The PDK used here is IHP SG13G2 with a modified .lib file: the timing, capacitance and power values were changed, while the .lef, .gds and wire RC files are unchanged. All results below are for the modified .lib, and differ from what the original PDK gives.

`src/rtl/mem_port_ctl_pkg.sv`:
```
// rtl/mem_port_ctl_pkg.sv - shared encodings and fault rule for the memory port controller
package mem_port_ctl_pkg;

   localparam logic [1:0] MM_WR_N  = 2'd0;
   localparam logic [1:0] MM_WR_B  = 2'd1;
   localparam logic [1:0] MM_WR_HW = 2'd2;
   localparam logic [1:0] MM_WR_W  = 2'd3;

   localparam logic [2:0] FT_LB  = 3'b000;
   localparam logic [2:0] FT_LH  = 3'b001;
   localparam logic [2:0] FT_LW  = 3'b010;
   localparam logic [2:0] FT_LBU = 3'b100;
   localparam logic [2:0] FT_LHU = 3'b101;

   localparam logic [1:0] MPC_IDLE = 2'd0;
   localparam logic [1:0] MPC_BUSY = 2'd1;
   localparam logic [1:0] MPC_RESP = 2'd2;

   // A data access that must never reach the bus: misaligned size or unknown load funct3.
   function automatic logic data_fault(input logic [1:0] wr, input logic [2:0] trim,
                                       input logic [1:0] a);
      logic f;
      f = 1'b0;
      if (wr == MM_WR_N) begin
         case (trim)
            FT_LB, FT_LBU: f = 1'b0;
            FT_LH, FT_LHU: f = a[0];
            FT_LW:         f = (a != 2'b00);
            default:       f = 1'b1;
         endcase
      end else if (wr == MM_WR_HW) begin
         f = a[0];
      end else if (wr == MM_WR_W) begin
         f = (a != 2'b00);
      end
      return f;
   endfunction

endpackage

```
`src/rtl/mem_port_ctl_load_align.sv`:
```
// rtl/mem_port_ctl_load_align.sv - selects and extends a byte/half/word from a read word
module load_align
   import mem_port_ctl_pkg::*;
(
   input  logic [31:0] word,
   input  logic [1:0]  addr_lo,
   input  logic [2:0]  funct3,
   output logic [31:0] result
);

   logic [7:0]  byte_sel;
   logic [15:0] half_sel;

   always_comb begin
      byte_sel = word[{addr_lo, 3'b000} +: 8];
      half_sel = addr_lo[1] ? word[31:16] : word[15:0];
      case (funct3)
         FT_LB:   result = {{24{byte_sel[7]}}, byte_sel};
         FT_LH:   result = {{16{half_sel[15]}}, half_sel};
         FT_LW:   result = word;
         FT_LBU:  result = {24'd0, byte_sel};
         FT_LHU:  result = {16'd0, half_sel};
         default: result = 32'd0;
      endcase
   end

endmodule

```
`src/rtl/mem_port_ctl.sv`:
```
// rtl/mem_port_ctl.sv - arbitrates fetch and load/store traffic onto one memory port
module mem_port_ctl
   import mem_port_ctl_pkg::*;
#(
   parameter int TIMEOUT = 15
) (
   input  logic        CLK,
   input  logic        RST_N,
   input  logic        IF_REQ,
   input  logic [31:0] IF_ADDR,
   output logic [31:0] IF_RDATA,
   output logic        IF_VALID,
   input  logic        D_REQ,
   input  logic [1:0]  D_WR,
   input  logic [2:0]  D_TRIM,
   input  logic [31:0] D_ADDR,
   input  logic [31:0] D_WDATA,
   output logic [31:0] D_RDATA,
   output logic        D_VALID,
   output logic        ERR,
   output logic        STALL,
   output logic        MEM_REQ,
   output logic        MEM_WE,
   output logic [3:0]  MEM_BE,
   output logic [31:0] MEM_ADDR,
   output logic [31:0] MEM_WDATA,
   input  logic        MEM_ACK,
   input  logic [31:0] MEM_RDATA
);

   localparam logic [7:0] TMO_LAST = 8'(TIMEOUT - 1);

   logic [1:0]  state;
   logic [7:0]  tmo_cnt;
   logic        grant_d;
   logic        load_q;
   logic [2:0]  trim_q;
   logic [1:0]  alo_q;
   logic [31:0] aligned;
   logic        fault;
   logic [3:0]  be_next;
   logic [31:0] wdata_next;

   assign STALL = (IF_REQ & ~IF_VALID) | (D_REQ & ~D_VALID);

   always_comb begin
      fault      = data_fault(D_WR, D_TRIM, D_ADDR[1:0]);
      be_next    = 4'b1111;
      wdata_next = D_WDATA;
      case (D_WR)
         MM_WR_B: begin
            be_next    = 4'b0001 << D_ADDR[1:0];
            wdata_next = {4{D_WDATA[7:0]}};
         end
         MM_WR_HW: begin
            be_next    = D_ADDR[1] ? 4'b1100 : 4'b0011;
            wdata_next = {2{D_WDATA[15:0]}};
         end
         MM_WR_N:  wdata_next = 32'd0;
         default:  ;
      endcase
   end

   load_align u_align (
      .word    (MEM_RDATA),
      .addr_lo (alo_q),
      .funct3  (trim_q),
      .result  (aligned)
   );

   always_ff @(posedge CLK) begin
      if (!RST_N) begin
         state     <= MPC_IDLE;
         tmo_cnt   <= 8'd0;
         grant_d   <= 1'b0;
         load_q    <= 1'b0;
         trim_q    <= 3'd0;
         alo_q     <= 2'd0;
         IF_RDATA  <= 32'd0;
         IF_VALID  <= 1'b0;
         D_RDATA   <= 32'd0;
         D_VALID   <= 1'b0;
         ERR       <= 1'b0;
         MEM_REQ   <= 1'b0;
         MEM_WE    <= 1'b0;
         MEM_BE    <= 4'd0;
         MEM_ADDR  <= 32'd0;
         MEM_WDATA <= 32'd0;
      end else begin
         case (state)
            MPC_IDLE: begin
               // Data wins the port so the pipeline can retire the memory op first.
               if (D_REQ) begin
                  grant_d <= 1'b1;
                  load_q  <= (D_WR == MM_WR_N);
                  trim_q  <= D_TRIM;
                  alo_q   <= D_ADDR[1:0];
                  if (fault) begin
                     state   <= MPC_RESP;
                     D_VALID <= 1'b1;
                     ERR     <= 1'b1;
                  end else begin
                     state     <= MPC_BUSY;
                     MEM_REQ   <= 1'b1;
                     MEM_WE    <= (D_WR != MM_WR_N);
                     MEM_BE    <= be_next;
                     MEM_ADDR  <= D_ADDR & 32'hFFFF_FFFC;
                     MEM_WDATA <= wdata_next;
                  end
               end else if (IF_REQ) begin
                  grant_d   <= 1'b0;
                  state     <= MPC_BUSY;
                  MEM_REQ   <= 1'b1;
                  MEM_WE    <= 1'b0;
                  MEM_BE    <= 4'b1111;
                  MEM_ADDR  <= IF_ADDR & 32'hFFFF_FFFC;
                  MEM_WDATA <= 32'd0;
               end
            end
            MPC_BUSY: begin
               if (MEM_ACK || tmo_cnt == TMO_LAST) begin
                  state     <= MPC_RESP;
                  tmo_cnt   <= 8'd0;
                  MEM_REQ   <= 1'b0;
                  MEM_WE    <= 1'b0;
                  MEM_BE    <= 4'd0;
                  MEM_ADDR  <= 32'd0;
                  MEM_WDATA <= 32'd0;
                  ERR       <= ~MEM_ACK;
                  if (grant_d) begin
                     D_VALID <= 1'b1;
                     D_RDATA <= (MEM_ACK && load_q) ? aligned : 32'd0;
                  end else begin
                     IF_VALID <= 1'b1;
                     IF_RDATA <= MEM_ACK ? MEM_RDATA : 32'd0;
                  end
               end else begin
                  tmo_cnt <= tmo_cnt + 8'd1;
               end
            end
            MPC_RESP: begin
               state    <= MPC_IDLE;
               IF_VALID <= 1'b0;
               D_VALID  <= 1'b0;
               ERR      <= 1'b0;
               IF_RDATA <= 32'd0;
               D_RDATA  <= 32'd0;
            end
            default: state <= MPC_IDLE;
         endcase
      end
   end

endmodule

```
`config.mk`:
```
export PLATFORM = ihp-sg13g2
export DESIGN_NAME = mem_port_ctl
export DESIGN_NICKNAME = d
export VERILOG_FILES = /design/src/rtl/mem_port_ctl_pkg.sv /design/src/rtl/mem_port_ctl_load_align.sv /design/src/rtl/mem_port_ctl.sv
export SDC_FILE = /design/constraint.sdc
export NUM_CORES = 1
export LEC_CHECK = 0
export BUFFER_PORTS_ARGS = -buffer_cell sg13g2_buf_2
export CORE_ASPECT_RATIO = 0.75
export CORE_MARGIN = 17
export CORE_UTILIZATION = 31
export DETAILED_ROUTE_END_ITERATION = 10
export GPL_ROUTABILITY_DRIVEN = 0
export GPL_TIMING_DRIVEN = 1
export LIB_FILES = /design/modified/sg13g2_stdcell_typ_1p20V_25C.lib
export MAX_ROUTING_LAYER = Metal4
export PLACE_DENSITY = 0.6
export SYNTH_ARGS = -nofsm -noshare
export SYNTH_HDL_FRONTEND = slang
export SYNTH_SLANG_ARGS = --single-unit
```
`constraint.sdc`:
```
create_clock -name CLK -period 1.3 [get_ports CLK]
set_clock_uncertainty 0.15 [all_clocks]
set_input_delay 0.195 -clock CLK [delete_from_list [all_inputs] [get_ports CLK]]
set_output_delay 0.195 -clock CLK [all_outputs]
set_load 0.02 [all_outputs]
```
`ihp-sg13g2_excerpts/config.mk`:
```
# Excerpt of ihp-sg13g2/config.mk
# A value set with ?= is a default, which the design's own settings replace.
export DONT_USE_CELLS += \
sg13g2_lgcp_1 \
sg13g2_sighold \
sg13g2_slgcp_1 \
sg13g2_dfrbp_2
export MIN_ROUTING_LAYER    ?= Metal2
export MAX_ROUTING_LAYER    ?= Metal5
```
`ihp-sg13g2_excerpts/tech.lef`:
```
# Excerpt of ihp-sg13g2/lef/sg13g2_tech.lef
LAYER Metal2
  TYPE ROUTING ;
  DIRECTION VERTICAL ;
  PITCH 0.48 ;
  WIDTH 0.20 ;
END Metal2
LAYER Metal3
  TYPE ROUTING ;
  DIRECTION HORIZONTAL ;
  PITCH 0.42 ;
  WIDTH 0.20 ;
END Metal3
LAYER Metal4
  TYPE ROUTING ;
  DIRECTION VERTICAL ;
  PITCH 0.48 ;
  WIDTH 0.20 ;
END Metal4
LAYER Metal5
  TYPE ROUTING ;
  DIRECTION HORIZONTAL ;
  PITCH 0.42 ;
  WIDTH 0.20 ;
END Metal5
# Excerpt of ihp-sg13g2/lef/sg13g2_stdcell.lef
SITE CoreSite
  CLASS CORE ;
  SIZE 0.48 BY 3.78 ;
END CoreSite
```
`ihp-sg13g2_excerpts/setRC.tcl`:
```
# Excerpt of ihp-sg13g2/setRC.tcl
# Resistance in kohm and capacitance in pF, per um of wire. Final timing uses extracted values instead.
set_layer_rc -layer Metal2 -resistance 2.53519E-03 -capacitance 1.69121E-04
set_layer_rc -layer Metal3 -resistance 1.54329E-03 -capacitance 1.82832E-04
set_layer_rc -layer Metal4 -resistance 6.31424E-04 -capacitance 1.66454E-04
set_layer_rc -layer Metal5 -resistance 6.84051E-04 -capacitance 8.57431E-05
set_wire_rc -signal -resistance 2.07259E-03 -capacitance 1.73072E-04
set_wire_rc -clock -resistance 2.48603E-03 -capacitance 1.44812E-04
```
`ihp-sg13g2_excerpts/modified/cells.lib`:
```
/* Modified .lib (not the original IHP SG13G2 values) */
/* An excerpt, not the whole library; the values are the modified ones that the flow read. Cells:
   for some kinds of gate, the type with the most total area after synthesis of the first run. Some
   cells of the worst setup path after layout of the first run are included. Some of that path's
   arcs have their delay table, with only the index points near the path's slews and loads. Of an
   arc's conditions, only those that set its delay on the path are kept. The other tables are
   samples, cut to their first index points. Other cells, attributes and tables are omitted. */
/* /design/modified/sg13g2_stdcell_typ_1p20V_25C.lib (modified) */
library (sg13g2_stdcell_typ_1p20V_25C) {
  delay_model : table_lookup;
  capacitive_load_unit (1,pf);
  leakage_power_unit : "1pW";
  time_unit : "1ns";
  voltage_unit : "1V";
  input_threshold_pct_fall : 50;
  input_threshold_pct_rise : 50;
  nom_voltage : 1.2;
  output_threshold_pct_fall : 50;
  output_threshold_pct_rise : 50;
  slew_lower_threshold_pct_fall : 20;
  slew_lower_threshold_pct_rise : 20;
  slew_upper_threshold_pct_fall : 80;
  slew_upper_threshold_pct_rise : 80;
  power_lut_template (POWER_7x7ds1) {
    variable_1 : input_transition_time;
    variable_2 : total_output_net_capacitance;
  }
  lu_table_template (TIMING_DELAY_7x7ds1) {
    variable_1 : input_net_transition;
    variable_2 : total_output_net_capacitance;
  }
  power_lut_template (passive_POWER_7x1ds1) {
    variable_1 : input_transition_time;
  }
  cell (sg13g2_a21oi_1) {
    area : 9.072;
    cell_leakage_power : 137.372;
    pin (Y) {
      direction : "output";
      function : "!((A1*A2)+B1)";
      max_capacitance : 0.3;
      timing () {
        related_pin : "A1";
        timing_sense : negative_unate;
        timing_type : combinational;
        cell_rise (TIMING_DELAY_7x7ds1) {
          index_1 ("0.0186, 0.0966");
          index_2 ("0.001, 0.0234, 0.039");
          values ( \
            "0.0389355, 0.148323, 0.223051", \
            "0.0602977, 0.175264, 0.250344" \
          );
        }
      }
    }
    pin (A1) {
      direction : "input";
      capacitance : 0.00316462;
    }
    pin (A2) {
      direction : "input";
      capacitance : 0.00320196;
    }
    pin (B1) {
      direction : "input";
      capacitance : 0.0030222;
    }
  }
  cell (sg13g2_and2_1) {
    area : 9.072;
    cell_leakage_power : 177.517;
    pin (X) {
      direction : "output";
      function : "(A*B)";
      max_capacitance : 0.3;
      timing () {
        related_pin : "A";
        timing_sense : positive_unate;
        timing_type : combinational;
        cell_rise (TIMING_DELAY_7x7ds1) {
          index_1 ("0.0186, 0.0966, 0.174");
          index_2 ("0.001, 0.0234");
          values ( \
            "0.0556899, 0.113469", \
            "0.0827292, 0.141326", \
            "0.100473, 0.159764" \
          );
        }
      }
    }
    pin (A) {
      direction : "input";
      capacitance : 0.00315277;
    }
    pin (B) {
      direction : "input";
      capacitance : 0.00314479;
    }
  }
  cell (sg13g2_buf_1) {
    area : 7.2576;
    cell_leakage_power : 215.118;
    pin (X) {
      direction : "output";
      function : "A";
      max_capacitance : 0.3;
      timing () {
        related_pin : "A";
        timing_sense : positive_unate;
        timing_type : combinational;
        cell_rise (TIMING_DELAY_7x7ds1) {
          index_1 ("0.0186, 0.0966");
          index_2 ("0.001, 0.0234");
          values ( \
            "0.0342936, 0.0795673", \
            "0.0572523, 0.102967" \
          );
        }
      }
    }
    pin (A) {
      direction : "input";
      capacitance : 0.00239919;
    }
  }
  cell (sg13g2_dfrbpq_1) {
    area : 48.9888;
    cell_leakage_power : 1158.87;
    pin (Q) {
      direction : "output";
      function : "IQ";
      max_capacitance : 0.3;
      timing () {
        related_pin : "CLK";
        timing_sense : non_unate;
        timing_type : rising_edge;
        cell_fall (TIMING_DELAY_7x7ds1) {
          index_1 ("0.0186, 0.0966, 0.174");
          index_2 ("0.001, 0.0234");
          values ( \
            "0.202113, 0.273945", \
            "0.251381, 0.323377", \
            "0.284502, 0.35646" \
          );
        }
      }
    }
    pin (CLK) {
      direction : "input";
      capacitance : 0.00304665;
      internal_power () {
        rise_power (passive_POWER_7x1ds1) {
          index_1 ("0.0186, 0.0966, 0.174");
          values ( \
            "0.0184482, 0.017803, 0.0178471" \
          );
        }
      }
    }
    pin (D) {
      direction : "input";
      capacitance : 0.00156158;
    }
    pin (RESET_B) {
      direction : "input";
      capacitance : 0.00559533;
    }
    ff (IQ,IQN) {
      clear : "RESET_B'";
      clocked_on : "CLK";
      next_state : "D";
    }
  }
  cell (sg13g2_inv_1) {
    area : 5.4432;
    cell_leakage_power : 82.5342;
    pin (Y) {
      direction : "output";
      function : "!(A)";
      max_capacitance : 0.3;
      timing () {
        related_pin : "A";
        timing_sense : negative_unate;
        timing_type : combinational;
        cell_rise (TIMING_DELAY_7x7ds1) {
          index_1 ("0.0186, 0.0966");
          index_2 ("0.001, 0.0234, 0.039");
          values ( \
            "0.0240607, 0.0993294, 0.14992", \
            "0.0466051, 0.149033, 0.20164" \
          );
        }
      }
    }
    pin (A) {
      direction : "input";
      capacitance : 0.00392841;
    }
  }
  cell (sg13g2_mux2_1) {
    area : 18.144;
    cell_leakage_power : 283.29;
    pin (X) {
      direction : "output";
      function : "(!S*A0)+(S*A1)";
      max_capacitance : 0.3;
      timing () {
        related_pin : "S";
        timing_sense : negative_unate;
        timing_type : combinational;
        when : "(A0 * !A1)";
        cell_fall (TIMING_DELAY_7x7ds1) {
          index_1 ("0.0186, 0.0966");
          index_2 ("0.001, 0.0234");
          values ( \
            "0.145537, 0.214918", \
            "0.180592, 0.249897" \
          );
        }
      }
      internal_power () {
        related_pin : "S";
        rise_power (POWER_7x7ds1) {
          index_1 ("0.0186, 0.0966, 0.174");
          index_2 ("0.001, 0.0234");
          values ( \
            "0.0147951, 0.0154155", \
            "0.0146463, 0.0152352", \
            "0.0145954, 0.0150689" \
          );
        }
      }
    }
    pin (A0) {
      direction : "input";
      capacitance : 0.00392058;
    }
    pin (A1) {
      direction : "input";
      capacitance : 0.0040673;
    }
    pin (S) {
      direction : "input";
      capacitance : 0.00712094;
    }
  }
  cell (sg13g2_nand2_1) {
    area : 7.2576;
    cell_leakage_power : 192.552;
    pin (Y) {
      direction : "output";
      function : "!(A*B)";
      max_capacitance : 0.3;
      timing () {
        related_pin : "A";
        timing_sense : negative_unate;
        timing_type : combinational;
        cell_rise (TIMING_DELAY_7x7ds1) {
          index_1 ("0.0186, 0.0966");
          index_2 ("0.001, 0.0234, 0.039");
          values ( \
            "0.0179472, 0.0686196, 0.102776", \
            "0.0345274, 0.102315, 0.13769" \
          );
        }
      }
    }
    pin (A) {
      direction : "input";
      capacitance : 0.00360741;
    }
    pin (B) {
      direction : "input";
      capacitance : 0.00372265;
    }
  }
  cell (sg13g2_nor2_1) {
    area : 7.2576;
    cell_leakage_power : 132.678;
    pin (Y) {
      direction : "output";
      function : "!(A+B)";
      max_capacitance : 0.3;
    }
    pin (A) {
      direction : "input";
      capacitance : 0.00334475;
    }
    pin (B) {
      direction : "input";
      capacitance : 0.00321097;
    }
  }
  cell (sg13g2_nor4_2) {
    area : 21.7728;
    pin (Y) {
      direction : "output";
      function : "!(A+B+C+D)";
      max_capacitance : 0.6;
      timing () {
        related_pin : "A";
        timing_sense : negative_unate;
        timing_type : combinational;
        cell_rise (TIMING_DELAY_7x7ds1) {
          index_1 ("0.0186, 0.0966");
          index_2 ("0.001, 0.0468");
          values ( \
            "0.141229, 0.490365", \
            "0.173558, 0.523392" \
          );
        }
      }
    }
    pin (A) {
      direction : "input";
      capacitance : 0.00633477;
    }
    pin (B) {
      direction : "input";
      capacitance : 0.00628888;
    }
    pin (C) {
      direction : "input";
      capacitance : 0.00623927;
    }
    pin (D) {
      direction : "input";
      capacitance : 0.00608737;
    }
  }
  cell (sg13g2_o21ai_1) {
    area : 9.072;
    cell_leakage_power : 216.554;
    pin (Y) {
      direction : "output";
      function : "!((A1+A2)*B1)";
      max_capacitance : 0.3;
      timing () {
        related_pin : "A2";
        timing_sense : negative_unate;
        timing_type : combinational;
        cell_fall (TIMING_DELAY_7x7ds1) {
          index_1 ("0.174, 0.3294");
          index_2 ("0.001, 0.0234");
          values ( \
            "0.0594643, 0.156145", \
            "0.0713384, 0.192925" \
          );
        }
      }
      internal_power () {
        related_pin : "B1";
        rise_power (POWER_7x7ds1) {
          index_1 ("0.0186, 0.0966, 0.174");
          index_2 ("0.001, 0.0234");
          values ( \
            "0.00203685, 0.00265452", \
            "0.00185239, 0.00237064", \
            "0.00203072, 0.00219666" \
          );
        }
      }
    }
    pin (A1) {
      direction : "input";
      capacitance : 0.00401214;
    }
    pin (A2) {
      direction : "input";
      capacitance : 0.00397531;
    }
    pin (B1) {
      direction : "input";
      capacitance : 0.00381946;
    }
  }
  cell (sg13g2_or2_1) {
    area : 9.072;
    cell_leakage_power : 148.215;
    pin (X) {
      direction : "output";
      function : "(A+B)";
      max_capacitance : 0.3;
      timing () {
        related_pin : "A";
        timing_sense : positive_unate;
        timing_type : combinational;
        cell_fall (TIMING_DELAY_7x7ds1) {
          index_1 ("0.0186, 0.0966");
          index_2 ("0.001, 0.0234");
          values ( \
            "0.109419, 0.185704", \
            "0.144064, 0.221318" \
          );
        }
      }
    }
    pin (A) {
      direction : "input";
      capacitance : 0.0025675;
    }
    pin (B) {
      direction : "input";
      capacitance : 0.002389;
    }
  }
  cell (sg13g2_tiehi) {
    area : 7.2576;
    cell_leakage_power : 113.229;
    pin (L_HI) {
      direction : "output";
      function : "1";
    }
  }
  cell (sg13g2_xnor2_1) {
    area : 14.5152;
    cell_leakage_power : 307.732;
    pin (Y) {
      direction : "output";
      function : "!(A^B)";
      max_capacitance : 0.3;
      timing () {
        related_pin : "A";
        timing_sense : non_unate;
        timing_type : combinational;
        cell_rise (TIMING_DELAY_7x7ds1) {
          index_1 ("0.0186, 0.0966");
          index_2 ("0.001, 0.0234");
          values ( \
            "0.0571159, 0.195736", \
            "0.0860347, 0.229512" \
          );
        }
      }
    }
    pin (A) {
      direction : "input";
      capacitance : 0.00652128;
    }
    pin (B) {
      direction : "input";
      capacitance : 0.00590244;
    }
  }
}
```
The following results are with the modified .lib, not the original.
After elaboration in Yosys (flattened, before gate mapping)
Index checks and enable logic that the tools add are counted.
{"block": "totals", "regBits": 154, "output_inout_bits": 138, "word_cells": 125}
{"block": "op_classes", "add_sub_neg": 1, "n_eq_ne": 21, "n_shift": 2, "mux": 57, "bitwise_logic": 6, "reduce_logical": 22}
{"operator": "$mux W32", "count": 13}
{"operator": "$pmux W32 S2", "count": 4}
{"operator": "$pmux W32 S5", "count": 1}
{"operator": "$pmux W32 S3", "count": 1}
{"operator": "$shiftx A32 B6 Y8", "count": 1}
{"operator": "$mux W4", "count": 5}
{"operator": "$mux W1", "count": 18}
{"operator": "$mux W16", "count": 1}
{"operator": "$pmux W4 S2", "count": 2}
{"operator": "$eq A3 B3 Y1 const B", "count": 4}
{"operator": "$ne A2 B2 Y1 const B", "count": 5}
{"operator": "$reduce_bool A2 Y1", "count": 5}
{"operator": "$pmux W1 S3", "count": 3}
{"operator": "$add A8 B1 Y8 const B", "count": 1}
{"operator": "$eq A8 B4 Y1 const B", "count": 1}
{"operator": "$mux W2", "count": 4}
{"operator": "$mux W8", "count": 1}
{"operator": "$reduce_and A4 Y1", "count": 2}
{"operator": "$eq A2 B2 Y1 const B", "count": 3}
{"operator": "$eq A3 B1 Y1 const B", "count": 2}
{"operator": "$eq A3 B2 Y1 const B", "count": 2}
{"operator": "$logic_not A3 Y1", "count": 2}
{"operator": "$ne A3 B3 Y1 const B", "count": 2}
{"operator": "$pmux W1 S2", "count": 3}
{"operator": "14 further kinds", "count": 23}

Depth between registers and ports, before layout
Gate-level depths: netlist of the first run.
{"block": "depth", "word_depth": 7, "ltp_mapped": 10, "mapped_depth_nobuf": 5}

Modules after synthesis
A second synthesis of the first run with hierarchy kept.
{"block": "unflattened", "hier_cells": 953, "area_unflattened_um2": 15943.8}
{"module": "mem_port_ctl", "n_inst": 1, "cells_each": 848, "area_per_inst_um2": 14931.9, "seq_area_each_um2": 7446.3}
{"module": "load_align", "n_inst": 1, "cells_each": 105, "area_per_inst_um2": 1011.9, "seq_area_each_um2": 0.0}

Worst setup path before layout of the first run
OpenSTA, ideal clock, no wires.
{"block": "synth_path", "kind": "register -> register", "startpoint": "reg tmo_cnt[5]", "endpoint": "reg MEM_WDATA[12]", "arrival_ns": 1.104, "required_time_ns": 0.989, "path_slack_ns": -0.114, "stages_incl_launch_ff": 8, "period_less_slack_ns": 1.414, "path_cell_list": "dfrbpq_1 > or2_1 > nor4_2 > o21ai_1 > nor2_2 > buf_8 > buf_16 > mux2_1"}
{"block": "synth_between", "elab_chain_len": 4}
{"element": "from (decl)", "line_no": "mem_port_ctl.sv:34", "rtl": "logic [7:0] tmo_cnt;"}
{"element": "from (signal assigned)", "line_no": "mem_port_ctl.sv:138", "rtl": "tmo_cnt <= tmo_cnt + 8'd1;"}
{"element": "$eq A8 B4 Y1", "line_no": "mem_port_ctl.sv:121", "rtl": "if (MEM_ACK || tmo_cnt == TMO_LAST) begin"}
{"element": "$logic_or A1 B1 Y1", "line_no": "mem_port_ctl.sv:121"}
{"element": "$ne A2 B2 Y1 (no source line)"}
{"element": "$reduce_and A4 Y1 (no source line)"}
{"element": "to (signal assigned)", "line_no": "mem_port_ctl.sv:108", "rtl": "MEM_WDATA <= wdata_next;"}
{"element": "to (decl)", "line_no": "mem_port_ctl.sv:26", "rtl": "output logic [31:0] MEM_WDATA,"}
Every way passes these cells.
A chain may end at the register's enable or synchronous reset.

Final worst setup path of the first run
{"block": "layout_path", "startpoint": "reg tmo_cnt[5]", "endpoint": "reg MEM_WDATA[31]"}
Same word-level chain as after synthesis.

The excerpt's cells in the synthesized netlist of the first run
{"cell_type": "dfrbpq_1", "count": 152, "area_um2": 7446.3}
{"cell_type": "mux2_1", "count": 81, "area_um2": 1469.7}
{"cell_type": "o21ai_1", "count": 118, "area_um2": 1070.5}
{"cell_type": "nand2_1", "count": 115, "area_um2": 834.6}
{"cell_type": "and2_1", "count": 54, "area_um2": 489.9}
{"cell_type": "a21oi_1", "count": 47, "area_um2": 426.4}
{"cell_type": "inv_1", "count": 75, "area_um2": 408.2}
{"cell_type": "buf_1", "count": 44, "area_um2": 319.3}
{"cell_type": "nor2_1", "count": 37, "area_um2": 268.5}
{"cell_type": "or2_1", "count": 8, "area_um2": 72.6}
{"cell_type": "xnor2_1", "count": 2, "area_um2": 29.0}
{"cell_type": "nor4_2", "count": 1, "area_um2": 21.8}
{"cell_type": "tiehi", "count": 1, "area_um2": 7.3}
{"cell_type": "types not in the excerpt (21)", "count": 146, "area_um2": 1780.8}
{"cell_type": "total", "count": 881, "area_um2": 14644.9}

Worst setup path after layout of the first run, arc by arc
Extracted parasitics: loads include the wires, and delays are computed at the effective capacitance, not at the whole load.
{"block": "layout_path_start", "kind": "register -> register", "launch_clock_arrival_ns": 0.2340}
{"cell_type": "dfrbpq_1", "arc": "CLK->Q", "edges": "rise->fall", "wire_delay_in_ns": 0.0000, "input_transition_ns": 0.0178, "fanout": 2, "output_load_pF": 0.0066, "arc_delay_ns": 0.2194}
{"cell_type": "or2_1", "arc": "A->X", "edges": "fall->fall", "wire_delay_in_ns": 0.0000, "input_transition_ns": 0.0385, "fanout": 1, "output_load_pF": 0.0083, "arc_delay_ns": 0.1432}
{"cell_type": "nor4_2", "arc": "A->Y", "edges": "fall->rise", "wire_delay_in_ns": 0.0001, "input_transition_ns": 0.0498, "fanout": 2, "output_load_pF": 0.0111, "arc_delay_ns": 0.2309}
{"cell_type": "o21ai_1", "arc": "A2->Y", "edges": "rise->fall", "wire_delay_in_ns": 0.0002, "input_transition_ns": 0.1934, "fanout": 2, "output_load_pF": 0.0134, "arc_delay_ns": 0.1163}
{"cell_type": "nor2_2", "arc": "B->Y", "edges": "fall->rise", "wire_delay_in_ns": 0.0002, "input_transition_ns": 0.0840, "fanout": 1, "output_load_pF": 0.0039, "arc_delay_ns": 0.0745}
{"cell_type": "buf_2", "arc": "A->X", "edges": "rise->rise", "wire_delay_in_ns": 0.0000, "input_transition_ns": 0.0585, "fanout": 3, "output_load_pF": 0.0184, "arc_delay_ns": 0.0704}
{"cell_type": "buf_8", "arc": "A->X", "edges": "rise->rise", "wire_delay_in_ns": 0.0002, "input_transition_ns": 0.0335, "fanout": 6, "output_load_pF": 0.0690, "arc_delay_ns": 0.0613}
{"cell_type": "buf_1", "arc": "A->X", "edges": "rise->rise", "wire_delay_in_ns": 0.0007, "input_transition_ns": 0.0321, "fanout": 1, "output_load_pF": 0.0088, "arc_delay_ns": 0.0540}
{"cell_type": "mux2_1", "arc": "S->X", "edges": "rise->fall", "wire_delay_in_ns": 0.0001, "input_transition_ns": 0.0308, "fanout": 1, "output_load_pF": 0.0061, "arc_delay_ns": 0.1668}
{"block": "layout_path_end", "arrival_ns": 1.3723, "required_time_ns": 1.2336, "path_slack_ns": -0.1388}

The following results are with the modified .lib, not the original.
==> load_flow_metrics.sql, run 1 <==
INSERT INTO impl_metrics (metric_group, metric, value, unit) VALUES
('setup_path', 'cp.required', '1.23', 'ns'),
('job', 'cap_violations', '0', ''),
('synthesis', 'synth.ff_latch_count', '152', ''),
('synthesis', 'synth_top_cells_by_area', 'dfrbpq_1, mux2_1, o21ai_1', ''),
('synthesis', 'netlist.area_leader.share', '0.508', ''),
('synthesis', 'synth-seq-area-share', '0.508', ''),
('synthesis', 'yosys_most_used_dff', 'dfrbpq_1', ''),
('placed_design', 'placement_cell_area', '19100', 'um^2'),
('sta', 'maxSlewViolCount', '0', ''),
('global_routing', 'antenna_found_initial', '0', ''),
('floorplan', 'design.portCount', '276', ''),
('placed_design', 'place_ws', '-0.145', 'ns'),
('synthesis', 'syn-cell-area', '14600', 'um^2'),
('global_routing', 'grt_start_max_net_pins', '17', ''),
('synthesis', 'synthesis.instances', '881', ''),
('sta', 'min_period', '1.44', 'ns'),
('setup_path', 'worst_ep_arrival_time', '1.37', 'ns'),
('cells_and_area', 'insertedDiodeCount', '0', ''),
('routing', 'total_vias_in_the_final_route', '7821', ''),
('clock_network', 'cts-root-to-sink-buffers', '3', ''),
('routing', 'detail-route-antenna-nets', '0', ''),
('synthesis', 'synth_cell_type_count', '34', ''),
('synthesis', 'synth.yosys.warnings', '1', ''),
('routing', 'viasPerCell', '5.22', ''),
('floorplan', 'dieWidth', '285', 'um'),
('sta', 'finalHoldWorstSlack', '0.0357', 'ns'),
('clock_network', 'insertion_delay', '0.24', 'ns'),
('sta', 'worst_slew_margin_rel', '0.914', ''),
('routing', 'detailedRoute.firstPassIterationCount', '4', ''),
('sta', 'tightestPinTransition', '0.216', 'ns'),
('cells_and_area', 'final_standard_cell_area_without_fillers', '22100', 'um^2'),
('setup_path', 'worstSetupPathType', 'reg -> reg', ''),
('floorplan', 'rows', '49', ''),
('floorplan', 'floorplan.die.height', '222', 'um'),
('setup_path', 'crit_path_start_kind', 'register', ''),
('cells_and_area', 'nFillCells', '2738', ''),
('routing', 'routed_wl', '39400', 'um'),
('clock_network', 'cts_tree', 'built', ''),
('routing', 'drt_first_iter_violations', '365', ''),
('sta', 'max_freq', '695', 'MHz'),
('outcome', 'failing_checks', 'fanout limit, setup timing', ''),
('clock_network', 'maximum_level_of_the_cts_h_tree', '5', ''),
('clock_network', 'clockRootBuffer', 'buf_8', ''),
('clock_network', 'total_clock_buffers_created_by_cts', '49', ''),
('sta', 'min_period_over_period', '1.11', ''),
('routing', 'routedLengthmetal2', '20700', 'um'),
('sta', 'final-hold-violation-count', '0', ''),
('synthesis', 'synth_area_leader_cell', 'dfrbpq_1', ''),
('cells_and_area', 'drive_gt1_frac', '0.312', ''),
('placed_design', 'buffer_ports.inserted', '271', ''),
('clock_network', 'worst_setup_hold_path_clk_slew', '0.02', 'ns'),
('synthesis', 'synth.most_common_cell', 'dfrbpq_1', ''),
('cells_and_area', 'multi_input_area', '6140', 'um^2'),
('sta', 'finalWorstSetupSlack', '-0.139', 'ns'),
('global_routing', 'grt_first_pass_wirelength', '58500', 'um'),
('power', 'max_vdd_drop', '7.87', 'mV'),
('outcome', 'status', 'complete, but fails checks', ''),
('setup_path', 'crit_path_max_fanout', '6', ''),
('hold_path', 'holdCritPathClass', 'in -> reg', ''),
('global_routing', 'global_route.overflow_total', '0', ''),
('placed_design', 'post_dp_hpwl', '31500', 'um'),
('setup_path', 'crit_path_end_kind', 'register', ''),
('cells_and_area', 'layout.nets', '1631', ''),
('cells_and_area', 'area_growth_from_synthesis_to_layout', '51.1', '%'),
('global_routing', 'grt_pass1_vias', '8384', ''),
('routing', 'post_drt_wl_per_cell', '26.3', 'um'),
('global_routing', 'global_route.usage.total', '0.111', ''),
('sta', 'setup_viol', '142', ''),
('floorplan', 'tapcell.inserted', '0', ''),
('synthesis', 'avgSynthCellArea', '16.6', 'um^2'),
('routing', 'drc', '0', ''),
('floorplan', 'core-area', '46400', 'um^2'),
('power', 'leakage', '3270', 'nW'),
('cells_and_area', 'ff_latch_area', '7450', 'um^2'),
('cells_and_area', 'finish.utilization', '0.477', ''),
('clock_network', 'clkSinkCount', '152', ''),
('sta', 'fanout_violations', '1', ''),
('synthesis', 'post_synth_most_frequent_cells', 'dfrbpq_1, o21ai_1, nand2_1', ''),
('sta', 'rsz_0062_raised_after_global_routing', 'true', ''),
('floorplan', 'floorplan.initialDensity', '0.316', ''),
('power', 'power.density_cell_area', '874', 'nW/um^2'),
('floorplan', 'dieArea', '63300', 'um^2'),
('routing', 'route.metal3.wl', '17600', 'um'),
('routing', 'detailroute.wirelength.metal4', '1030', 'um');
## area by class of cell
class / instances / area share
Clock buffer: 57 / 0.0713
Sequential cell: 152 / 0.337
Timing Repair Buffer: 484 / 0.246
Multi-Input combinational cell: 577 / 0.278
Inverter: 75 / 0.0184
Tie cell: 154 / 0.0505
## stage by stage
step	power [mW]	TNS [ns]	cells
2_1_floorplan	12.7	-3.25	1033
3_3_place_gp	13.4	-12.51	1391
3_5_place_dp	13.5	-14.54	1391
4_1_cts	19.3	-9.96	1492
5_1_grt	19.9	-20.37	1499
6_report	19.3	-10.31	1499
## critical path, stage by stage (launching register included)
cell      delay (ns)
dfrbpq_1        0.22
or2_1           0.14
nor4_2          0.23
o21ai_1         0.12
nor2_2          0.07
buf_2           0.07
buf_8           0.06
buf_1           0.05
mux2_1          0.17
## report_power, final
part / total, mW / internal (mW) / switching [mW]
Sequential: 11.3 / 11.2 / 0.0992
Clock: 5.59 / 3.83 / 1.75
Combinational: 2.46 / 1.30 / 1.16
Total: 19.3 / 16.3 / 3.01
## flip-flops by register name (all words and copies together) (netlist names), 2 cells and up
register   count
state          2
MEM_WDATA     32
D_RDATA       32
alo_q          2
IF_RDATA      32
MEM_ADDR      30
tmo_cnt        8
trim_q         3
MEM_BE         4
## path summary, 6_finish.rpt
check         startpoint       endpoint  slack (ns)  depth (start not counted)
max reg2reg   tmo_cnt[5]  MEM_WDATA[31]       -0.14                          8
min reg2reg  D_RDATA[23]    D_RDATA[23]        0.19                          2
max           tmo_cnt[5]  MEM_WDATA[31]       -0.14                          8
min            D_TRIM[2]      trim_q[2]        0.04                          4
## kinds of logic (layout without fill, tap and decap cells)
logic type	after synthesis	after routing	share of synthesized area
and+or+nand+nor	280	280	0.161
xor gates and xnor gates	2	2	0.00198
other	2	154	0.000991
DFF	152	152	0.508
muxes	81	81	0.100
AOI/OAI and AO/OA	214	214	0.144
buffers and inverters	150	616	0.0838
## metal layers
metal	global-route usage	part of all wire
Metal5	-	0
Metal4	0.000483	0.026
Metal3	0.134	0.45
Metal2	0.193	0.53
## timing repair
action / in CTS / in global routing
pin swaps: 15 / 13
endpoints found under the hold margin: 50 / 0
gates resized for setup: 75 / 26
endpoints found under the setup margin: 140 / 152
hold buffers: 33 / 0
setup buffers: 11 / 11
## placed cells by master, fill, tap and decap left out, types with 19 or more instances in the layout
master,n
a21oi_1,45
a221oi_1,19
a22oi_1,26
and2_1,53
buf_1,96
buf_16,28
buf_2,308
buf_8,67
dfrbpq_1,150
dlygate4sd3_1,33
inv_1,75
mux2_1,81
nand2_1,79
nand2_2,36
nor2_1,36
o21ai_1,118
tiehi,152
Power figures use the tool's default switching activity.
==> run 2, diff against run 1 <==
- TNS_END_PERCENT: not set -> 10
The following results are with the modified .lib, not the original.
==> run 2 against run 1 <==
Net effect:
- the flow still finishes with violations (fanout limit, setup timing)
- worst setup slack improved by 0.012 ns
- die area stayed put
- design area decreased by 3.2%
- global-route usage barely moved
- non-clock buffer count is 16 lower
- wire length decreased by 0.22%
- sequential power hardly changed
==> load_flow_metrics.sql, run 2 (synthesis results as in run 1) <==
INSERT INTO impl_metrics (metric_group, metric, value, unit) VALUES
('sta', 'rsz_0062_raised_after_global_routing', 'true', ''),
('global_routing', 'global_route_metal2_utilization', '0.190', ''),
('sta', 'final-hold-violation-count', '0', ''),
('global_routing', 'gr-max-usage-layer', 'Metal2', ''),
('sta', 'maxSlewViolCount', '0', ''),
('power', 'power.density_cell_area', '892', 'nW/um^2'),
('routing', 'drt_first_iter_violations', '368', ''),
('power', 'report.power.total', '19.1', 'mW'),
('global_routing', 'global_route.usage.total', '0.111', ''),
('setup_path', 'crit_path_cell_trace', 'or2_1, nor4_2, buf_2, o21ai_1, nor2_2, buf_8, buf_8, mux2_1', ''),
('global_routing', 'grt_pass1_vias', '8494', ''),
('clock_network', 'cts-root-to-sink-buffers', '3', ''),
('hold_path', 'worstHoldEndpoint', 'alo_q[1]', ''),
('floorplan', 'rows', '49', ''),
('floorplan', 'dieArea', '63300', 'um^2'),
('sta', 'min_period_over_period', '1.10', ''),
('routing', 'post_drt_wl_per_cell', '26.5', 'um'),
('setup_path', 'cp.required', '1.23', 'ns'),
('outcome', 'failing_checks', 'fanout limit, setup timing', ''),
('floorplan', 'floorplan.initialDensity', '0.316', ''),
('cells_and_area', 'finish.utilization', '0.462', ''),
('routing', 'total_vias_in_the_final_route', '7740', ''),
('setup_path', 'crit_path_start_kind', 'register', ''),
('power', 'leakage', '3330', 'nW'),
('routing', 'drc', '0', ''),
('placed_design', 'post_dp_hpwl', '31500', 'um'),
('cells_and_area', 'final_common_cell', 'buf_2', ''),
('sta', 'finalHoldWorstSlack', '0.0190', 'ns'),
('setup_path', 'crit-reg2reg-capture', 'MEM_WDATA[28]', ''),
('job', 'cap_violations', '0', ''),
('hold_path', 'holdCritStartpoint', 'D_ADDR[1]', ''),
('clock_network', 'total_clock_buffers_created_by_cts', '49', ''),
('routing', 'detailedRoute.firstPassIterationCount', '4', ''),
('global_routing', 'groute.layer.metal3.usage', '0.135', ''),
('placed_design', 'buffer_ports.inserted', '271', ''),
('routing', 'viasPerCell', '5.22', ''),
('global_routing', 'metal4_usage', '0.00110', ''),
('setup_path', 'reg2reg_from', 'tmo_cnt[6]', ''),
('floorplan', 'core-area', '46400', 'um^2'),
('clock_network', 'clockRootBuffer', 'buf_8', ''),
('cells_and_area', 'drive_gt1_frac', '0.284', ''),
('floorplan', 'tapcell.inserted', '0', ''),
('global_routing', 'antenna_found_initial', '0', ''),
('setup_path', 'crit_top_cell', 'buf_8', ''),
('global_routing', 'grt_start_max_net_pins', '17', ''),
('clock_network', 'worst_setup_hold_path_clk_slew', '0.02', 'ns'),
('floorplan', 'design.portCount', '276', ''),
('cells_and_area', 'final_cell_mix', 'buf_2, tiehi, dfrbpq_1, o21ai_1, nand2_1', ''),
('cells_and_area', 'top_regs', 'D_RDATA x32, IF_RDATA x32, MEM_WDATA x32', ''),
('global_routing', 'grt_first_pass_wirelength', '58300', 'um'),
('sta', 'finalWorstSetupSlack', '-0.127', 'ns'),
('power', 'max_vdd_drop', '10.7', 'mV'),
('cells_and_area', 'insertedDiodeCount', '0', ''),
('setup_path', 'rr_worst_depth', '8', ''),
('setup_path', 'crit_path_max_fanout', '6', ''),
('floorplan', 'dieWidth', '285', 'um'),
('setup_path', 'worst_ep_arrival_time', '1.36', 'ns'),
('cells_and_area', 'layout.nets', '1615', ''),
('hold_path', 'holdPathStages', '4', ''),
('hold_path', 'holdCritPathClass', 'in -> reg', ''),
('setup_path', 'worstSetupPathType', 'reg -> reg', ''),
('sta', 'setup_viol', '132', ''),
('routing', 'routed_wl', '39300', 'um'),
('sta', 'min_period', '1.43', 'ns'),
('clock_network', 'maximum_level_of_the_cts_h_tree', '5', ''),
('sta', 'tightestPinTransition', '0.457', 'ns'),
('setup_path', 'worst-r2r-setup-slack', '-0.13', 'ns'),
('floorplan', 'floorplan.die.height', '222', 'um'),
('setup_path', 'crit_path_end_kind', 'register', ''),
('clock_network', 'clkSinkCount', '152', ''),
('sta', 'max_freq', '701', 'MHz'),
('sta', 'fanout_violations', '1', ''),
('clock_network', 'cts_tree', 'built', ''),
('setup_path', 'crit_path_max_incr_delay', '0.22', 'ns'),
('global_routing', 'global_route.overflow_total', '0', ''),
('setup_path', 'timing.critical_path.slowest_stage_cell', 'dfrbpq_1', ''),
('sta', 'worst_slew_margin_rel', '0.818', ''),
('routing', 'detail-route-antenna-nets', '0', ''),
('clock_network', 'insertion_delay', '0.24', 'ns'),
('cells_and_area', 'area_growth_from_synthesis_to_layout', '46.3', '%'),
('outcome', 'status', 'complete, but fails checks', '');
==> run 2: metal layers <==
metal,wire [um],part of all wire
Metal5,0,0
Metal4,871,0.022
Metal2,20600,0.52
Metal3,17800,0.45
==> run 2: how the worst max path moves through the flow <==
stage / startpoint / endpoint / cells past startpoint
2_1_floorplan: tmo_cnt[0] / MEM_WDATA[12] / 8
3_3_place_gp: state[0] / D_RDATA[2] / 9
3_5_place_dp: D_ADDR[0] / MEM_ADDR[20] / 9
4_1_cts: tmo_cnt[7] / MEM_WDATA[7] / 8
5_1_grt: tmo_cnt[6] / MEM_WDATA[2] / 8
6_report: tmo_cnt[6] / MEM_WDATA[28] / 8
==> run 2: area by class of cell <==
cell class | count | area, um^2
tie cells | 154 | 1120
flip-flops and latches | 152 | 7450
repair buffers | 468 | 4880
fillers | 2776 | 25000
multi-input cells | 577 | 6000
inverters | 75 | 408
clock buffers | 57 | 1580
==> run 2: critical path: cells and delay by family, from the launching register on <==
family | cells | cell delay, ns
flops | 1 | 0.22
buf+inv | 3 | 0.23
mux | 1 | 0.17
compound gates | 1 | 0.07
simple gates | 3 | 0.43
==> run 2: repair_timing <==
item | 4_1_cts | 5_1_grt
hold buffers | 36 | 0
pin swaps | 5 | 11
endpoints found under the hold margin | 45 | 0
setup buffers | 4 | 2
setup endpoints to repair | 145 | 152
resized for setup | 8 | 18
==> run 2: power breakdown <==
group	switching (mW)	internal, mW
clock	1.74	3.83
sequential	0.100	11.2
combinational	1.11	1.14
total	2.95	16.2
==> run 2: metrics by stage <==
stage               std cells  area (um^2)  setup slack [ns]  setup TNS [ns]
CTS                      1481        21300            -0.150          -12.77
global placement         1384        19100            -0.139          -14.86
global route             1483        21400            -0.194          -18.68
floorplan                1033        15700           -0.0879           -7.71
finish                   1483        21400            -0.127           -8.15
detailed placement       1384        19100            -0.146          -15.93
==> run 3, diff against run 2 <==
- SETUP_SLACK_MARGIN: not set -> 0.1
The following results are with the modified .lib, not the original.
==> run 3 against run 2 <==
Net effect:
- the flow still finishes with violations (fanout limit, setup timing)
- register-to-register slack hardly changed
- sequential share of layout area hardly changed
- non-clock buffer count stayed put
- clock power hardly changed
==> load_flow_metrics.sql, run 3 (synthesis results as in run 1) <==
INSERT INTO impl_metrics (metric_group, metric, value, unit) VALUES
('global_routing', 'global_route.usage.total', '0.111', ''),
('power', 'power_frac_seq', '0.591', ''),
('setup_path', 'crit_path_cell_trace', 'or2_1, nor4_2, buf_2, o21ai_1, nor2_2, buf_8, buf_8, mux2_1', ''),
('power', 'power.density_cell_area', '891', 'nW/um^2'),
('routing', 'drc', '0', ''),
('cells_and_area', 'area_growth_from_synthesis_to_layout', '46.5', '%'),
('clock_network', 'clkSinkCount', '152', ''),
('sta', 'rsz_0062_raised_after_global_routing', 'true', ''),
('power', 'leakage', '3320', 'nW'),
('routing', 'post_drt_wl_per_cell', '26.6', 'um'),
('floorplan', 'design.portCount', '276', ''),
('sta', 'maxSlewViolCount', '0', ''),
('floorplan', 'floorplan.initialDensity', '0.316', ''),
('global_routing', 'grt_start_max_net_pins', '17', ''),
('cells_and_area', 'final_common_cell', 'buf_2', ''),
('placed_design', 'post_dp_hpwl', '31500', 'um'),
('sta', 'worst_slew_margin_rel', '0.817', ''),
('sta', 'finalWorstSetupSlack', '-0.126', 'ns'),
('routing', 'routed_wl', '39400', 'um'),
('cells_and_area', 'finish.utilization', '0.462', ''),
('routing', 'drt_first_iter_violations', '346', ''),
('clock_network', 'clockRootBuffer', 'buf_8', ''),
('placed_design', 'place_ws', '-0.146', 'ns'),
('floorplan', 'core-area', '46400', 'um^2'),
('floorplan', 'dieWidth', '285', 'um'),
('clock_network', 'maximum_level_of_the_cts_h_tree', '5', ''),
('floorplan', 'floorplan.die.height', '222', 'um'),
('global_routing', 'global_route.overflow_total', '0', ''),
('floorplan', 'tapcell.inserted', '0', ''),
('setup_path', 'timing.critical_path.slowest_stage_cell', 'dfrbpq_1', ''),
('power', 'switching_share', '0.154', ''),
('floorplan', 'dieArea', '63300', 'um^2'),
('setup_path', 'worst-path-buf-inv', '3', ''),
('setup_path', 'crit_path_start_kind', 'register', ''),
('cells_and_area', 'drive_gt1_frac', '0.287', ''),
('cells_and_area', 'nFillCells', '2785', ''),
('setup_path', 'crit_path_max_fanout', '6', ''),
('global_routing', 'grt_pass1_vias', '8499', ''),
('setup_path', 'gate_family_responsible_for_the_most_delay_along_the_worst_path', 'simple AND/OR/NAND/NOR gates', ''),
('cells_and_area', 'layout.nets', '1615', ''),
('power', 'pwr-share-comb', '0.118', ''),
('floorplan', 'rows', '49', ''),
('cells_and_area', 'top_regs', 'D_RDATA x32, IF_RDATA x32, MEM_WDATA x32', ''),
('routing', 'detail-route-antenna-nets', '0', ''),
('outcome', 'status', 'complete, but fails checks', ''),
('sta', 'setup_viol', '132', ''),
('setup_path', 'crit_path_end_kind', 'register', ''),
('placed_design', 'placement_cell_area', '19100', 'um^2'),
('cells_and_area', 'multi_input_area', '6020', 'um^2'),
('outcome', 'failing_checks', 'fanout limit, setup timing', ''),
('setup_path', 'worst_ep_arrival_time', '1.36', 'ns'),
('setup_path', 'crit_path_max_incr_delay', '0.22', 'ns'),
('clock_network', 'insertion_delay', '0.24', 'ns'),
('job', 'cap_violations', '0', ''),
('global_routing', 'antenna_found_initial', '0', ''),
('power', 'clockPowerShare', '0.292', ''),
('sta', 'min_period_over_period', '1.10', ''),
('routing', 'viasPerCell', '5.25', ''),
('setup_path', 'crit_top_cell', 'buf_8', ''),
('sta', 'max_freq', '701', 'MHz'),
('sta', 'final-hold-violation-count', '0', ''),
('power', 'max_vdd_drop', '10.7', 'mV'),
('placed_design', 'buffer_ports.inserted', '271', ''),
('clock_network', 'worst_setup_hold_path_clk_slew', '0.02', 'ns'),
('power', 'power.internal', '16.2', 'mW'),
('sta', 'min_period', '1.43', 'ns'),
('setup_path', 'worstSetupPathType', 'reg -> reg', ''),
('global_routing', 'grt_first_pass_wirelength', '58400', 'um'),
('clock_network', 'total_clock_buffers_created_by_cts', '49', ''),
('routing', 'total_vias_in_the_final_route', '7790', ''),
('sta', 'fanout_violations', '1', ''),
('cells_and_area', 'insertedDiodeCount', '0', ''),
('cells_and_area', 'ff_latch_area', '7450', 'um^2'),
('sta', 'tightestPinTransition', '0.458', 'ns'),
('hold_path', 'holdCritPathClass', 'in -> reg', ''),
('clock_network', 'cts_tree', 'built', ''),
('clock_network', 'cts-root-to-sink-buffers', '3', ''),
('cells_and_area', 'final_cell_mix', 'buf_2, tiehi, dfrbpq_1, o21ai_1, nand2_1', ''),
('routing', 'detailedRoute.firstPassIterationCount', '4', ''),
('power', 'net-switching-power', '2.95', 'mW'),
('setup_path', 'cp.required', '1.23', 'ns'),
('cells_and_area', 'final_standard_cell_area_without_fillers', '21500', 'um^2');
run 3: through the flow:
stage	setup TNS (ns)	hold slack, ns	std cells	power, mW
floorplan	-7.71	0.140	1033	12.7
global placement	-14.86	0.178	1384	13.4
detailed placement	-15.93	0.179	1384	13.4
CTS	-12.77	0.00950	1481	19.2
global route	-18.73	0.00735	1483	19.6
finish	-8.18	0.0221	1483	19.1
run 3: path summary, 6_finish.rpt:
check,startpoint,end,slack [ns],cells past startpoint
min,D_ADDR[1],alo_q[1],0.02,4
max,tmo_cnt[6],MEM_WDATA[28],-0.13,8
min reg2reg,D_RDATA[22],D_RDATA[22],0.19,2
max reg2reg,tmo_cnt[6],MEM_WDATA[28],-0.13,8
run 3: final cells by class:
| type | instances | area share |
|---|---|---|
| Tie cell | 154 | 0.0521 |
| Multi-Input combinational cell | 577 | 0.281 |
| Sequential cell | 152 | 0.347 |
| Inverter | 75 | 0.0190 |
| Timing Repair Buffer | 468 | 0.227 |
| Clock buffer | 57 | 0.0735 |
run 3: worst reg2reg max path, stage delays in order, from the launching register on:
cell and delay (ns):
dfrbpq_1 0.22, or2_1 0.14, nor4_2 0.20, buf_2 0.09, o21ai_1 0.07, nor2_2 0.09
buf_8 0.08, buf_8 0.06, mux2_1 0.17
run 3: layer usage:
| layer | GRT usage | wire (um) | vias to the layer above |
|---|---|---|---|
| Metal1 | - | - | 4130 |
| Metal2 | 0.190 | 20600 | 3525 |
| Metal3 | 0.135 | 17900 | 135 |
| Metal4 | 0.00110 | 890 | 0 |
| Metal5 | - | 0 | - |
run 3: power by group through the flow:
stage	combinational (mW)	sequential (mW)	clock (mW)
2_1_floorplan	1.19	11.5	0
3_3_place_gp	2.09	11.3	0
3_5_place_dp	2.10	11.3	0
4_1_cts	2.23	11.3	5.66
5_1_grt	2.42	11.3	5.86
6_report	2.25	11.3	5.57
run 3: what timing repair did:
| action | 4_1_cts | 5_1_grt |
|---|---|---|
| resized for setup | 16 | 15 |
| hold buffers | 36 | 0 |
| pin swaps | 13 | 13 |
| setup endpoints to repair | 152 | 152 |
| setup buffers | 4 | 2 |
| cloned | 0 | 0 |
| endpoints found under the hold margin | 45 | 0 |
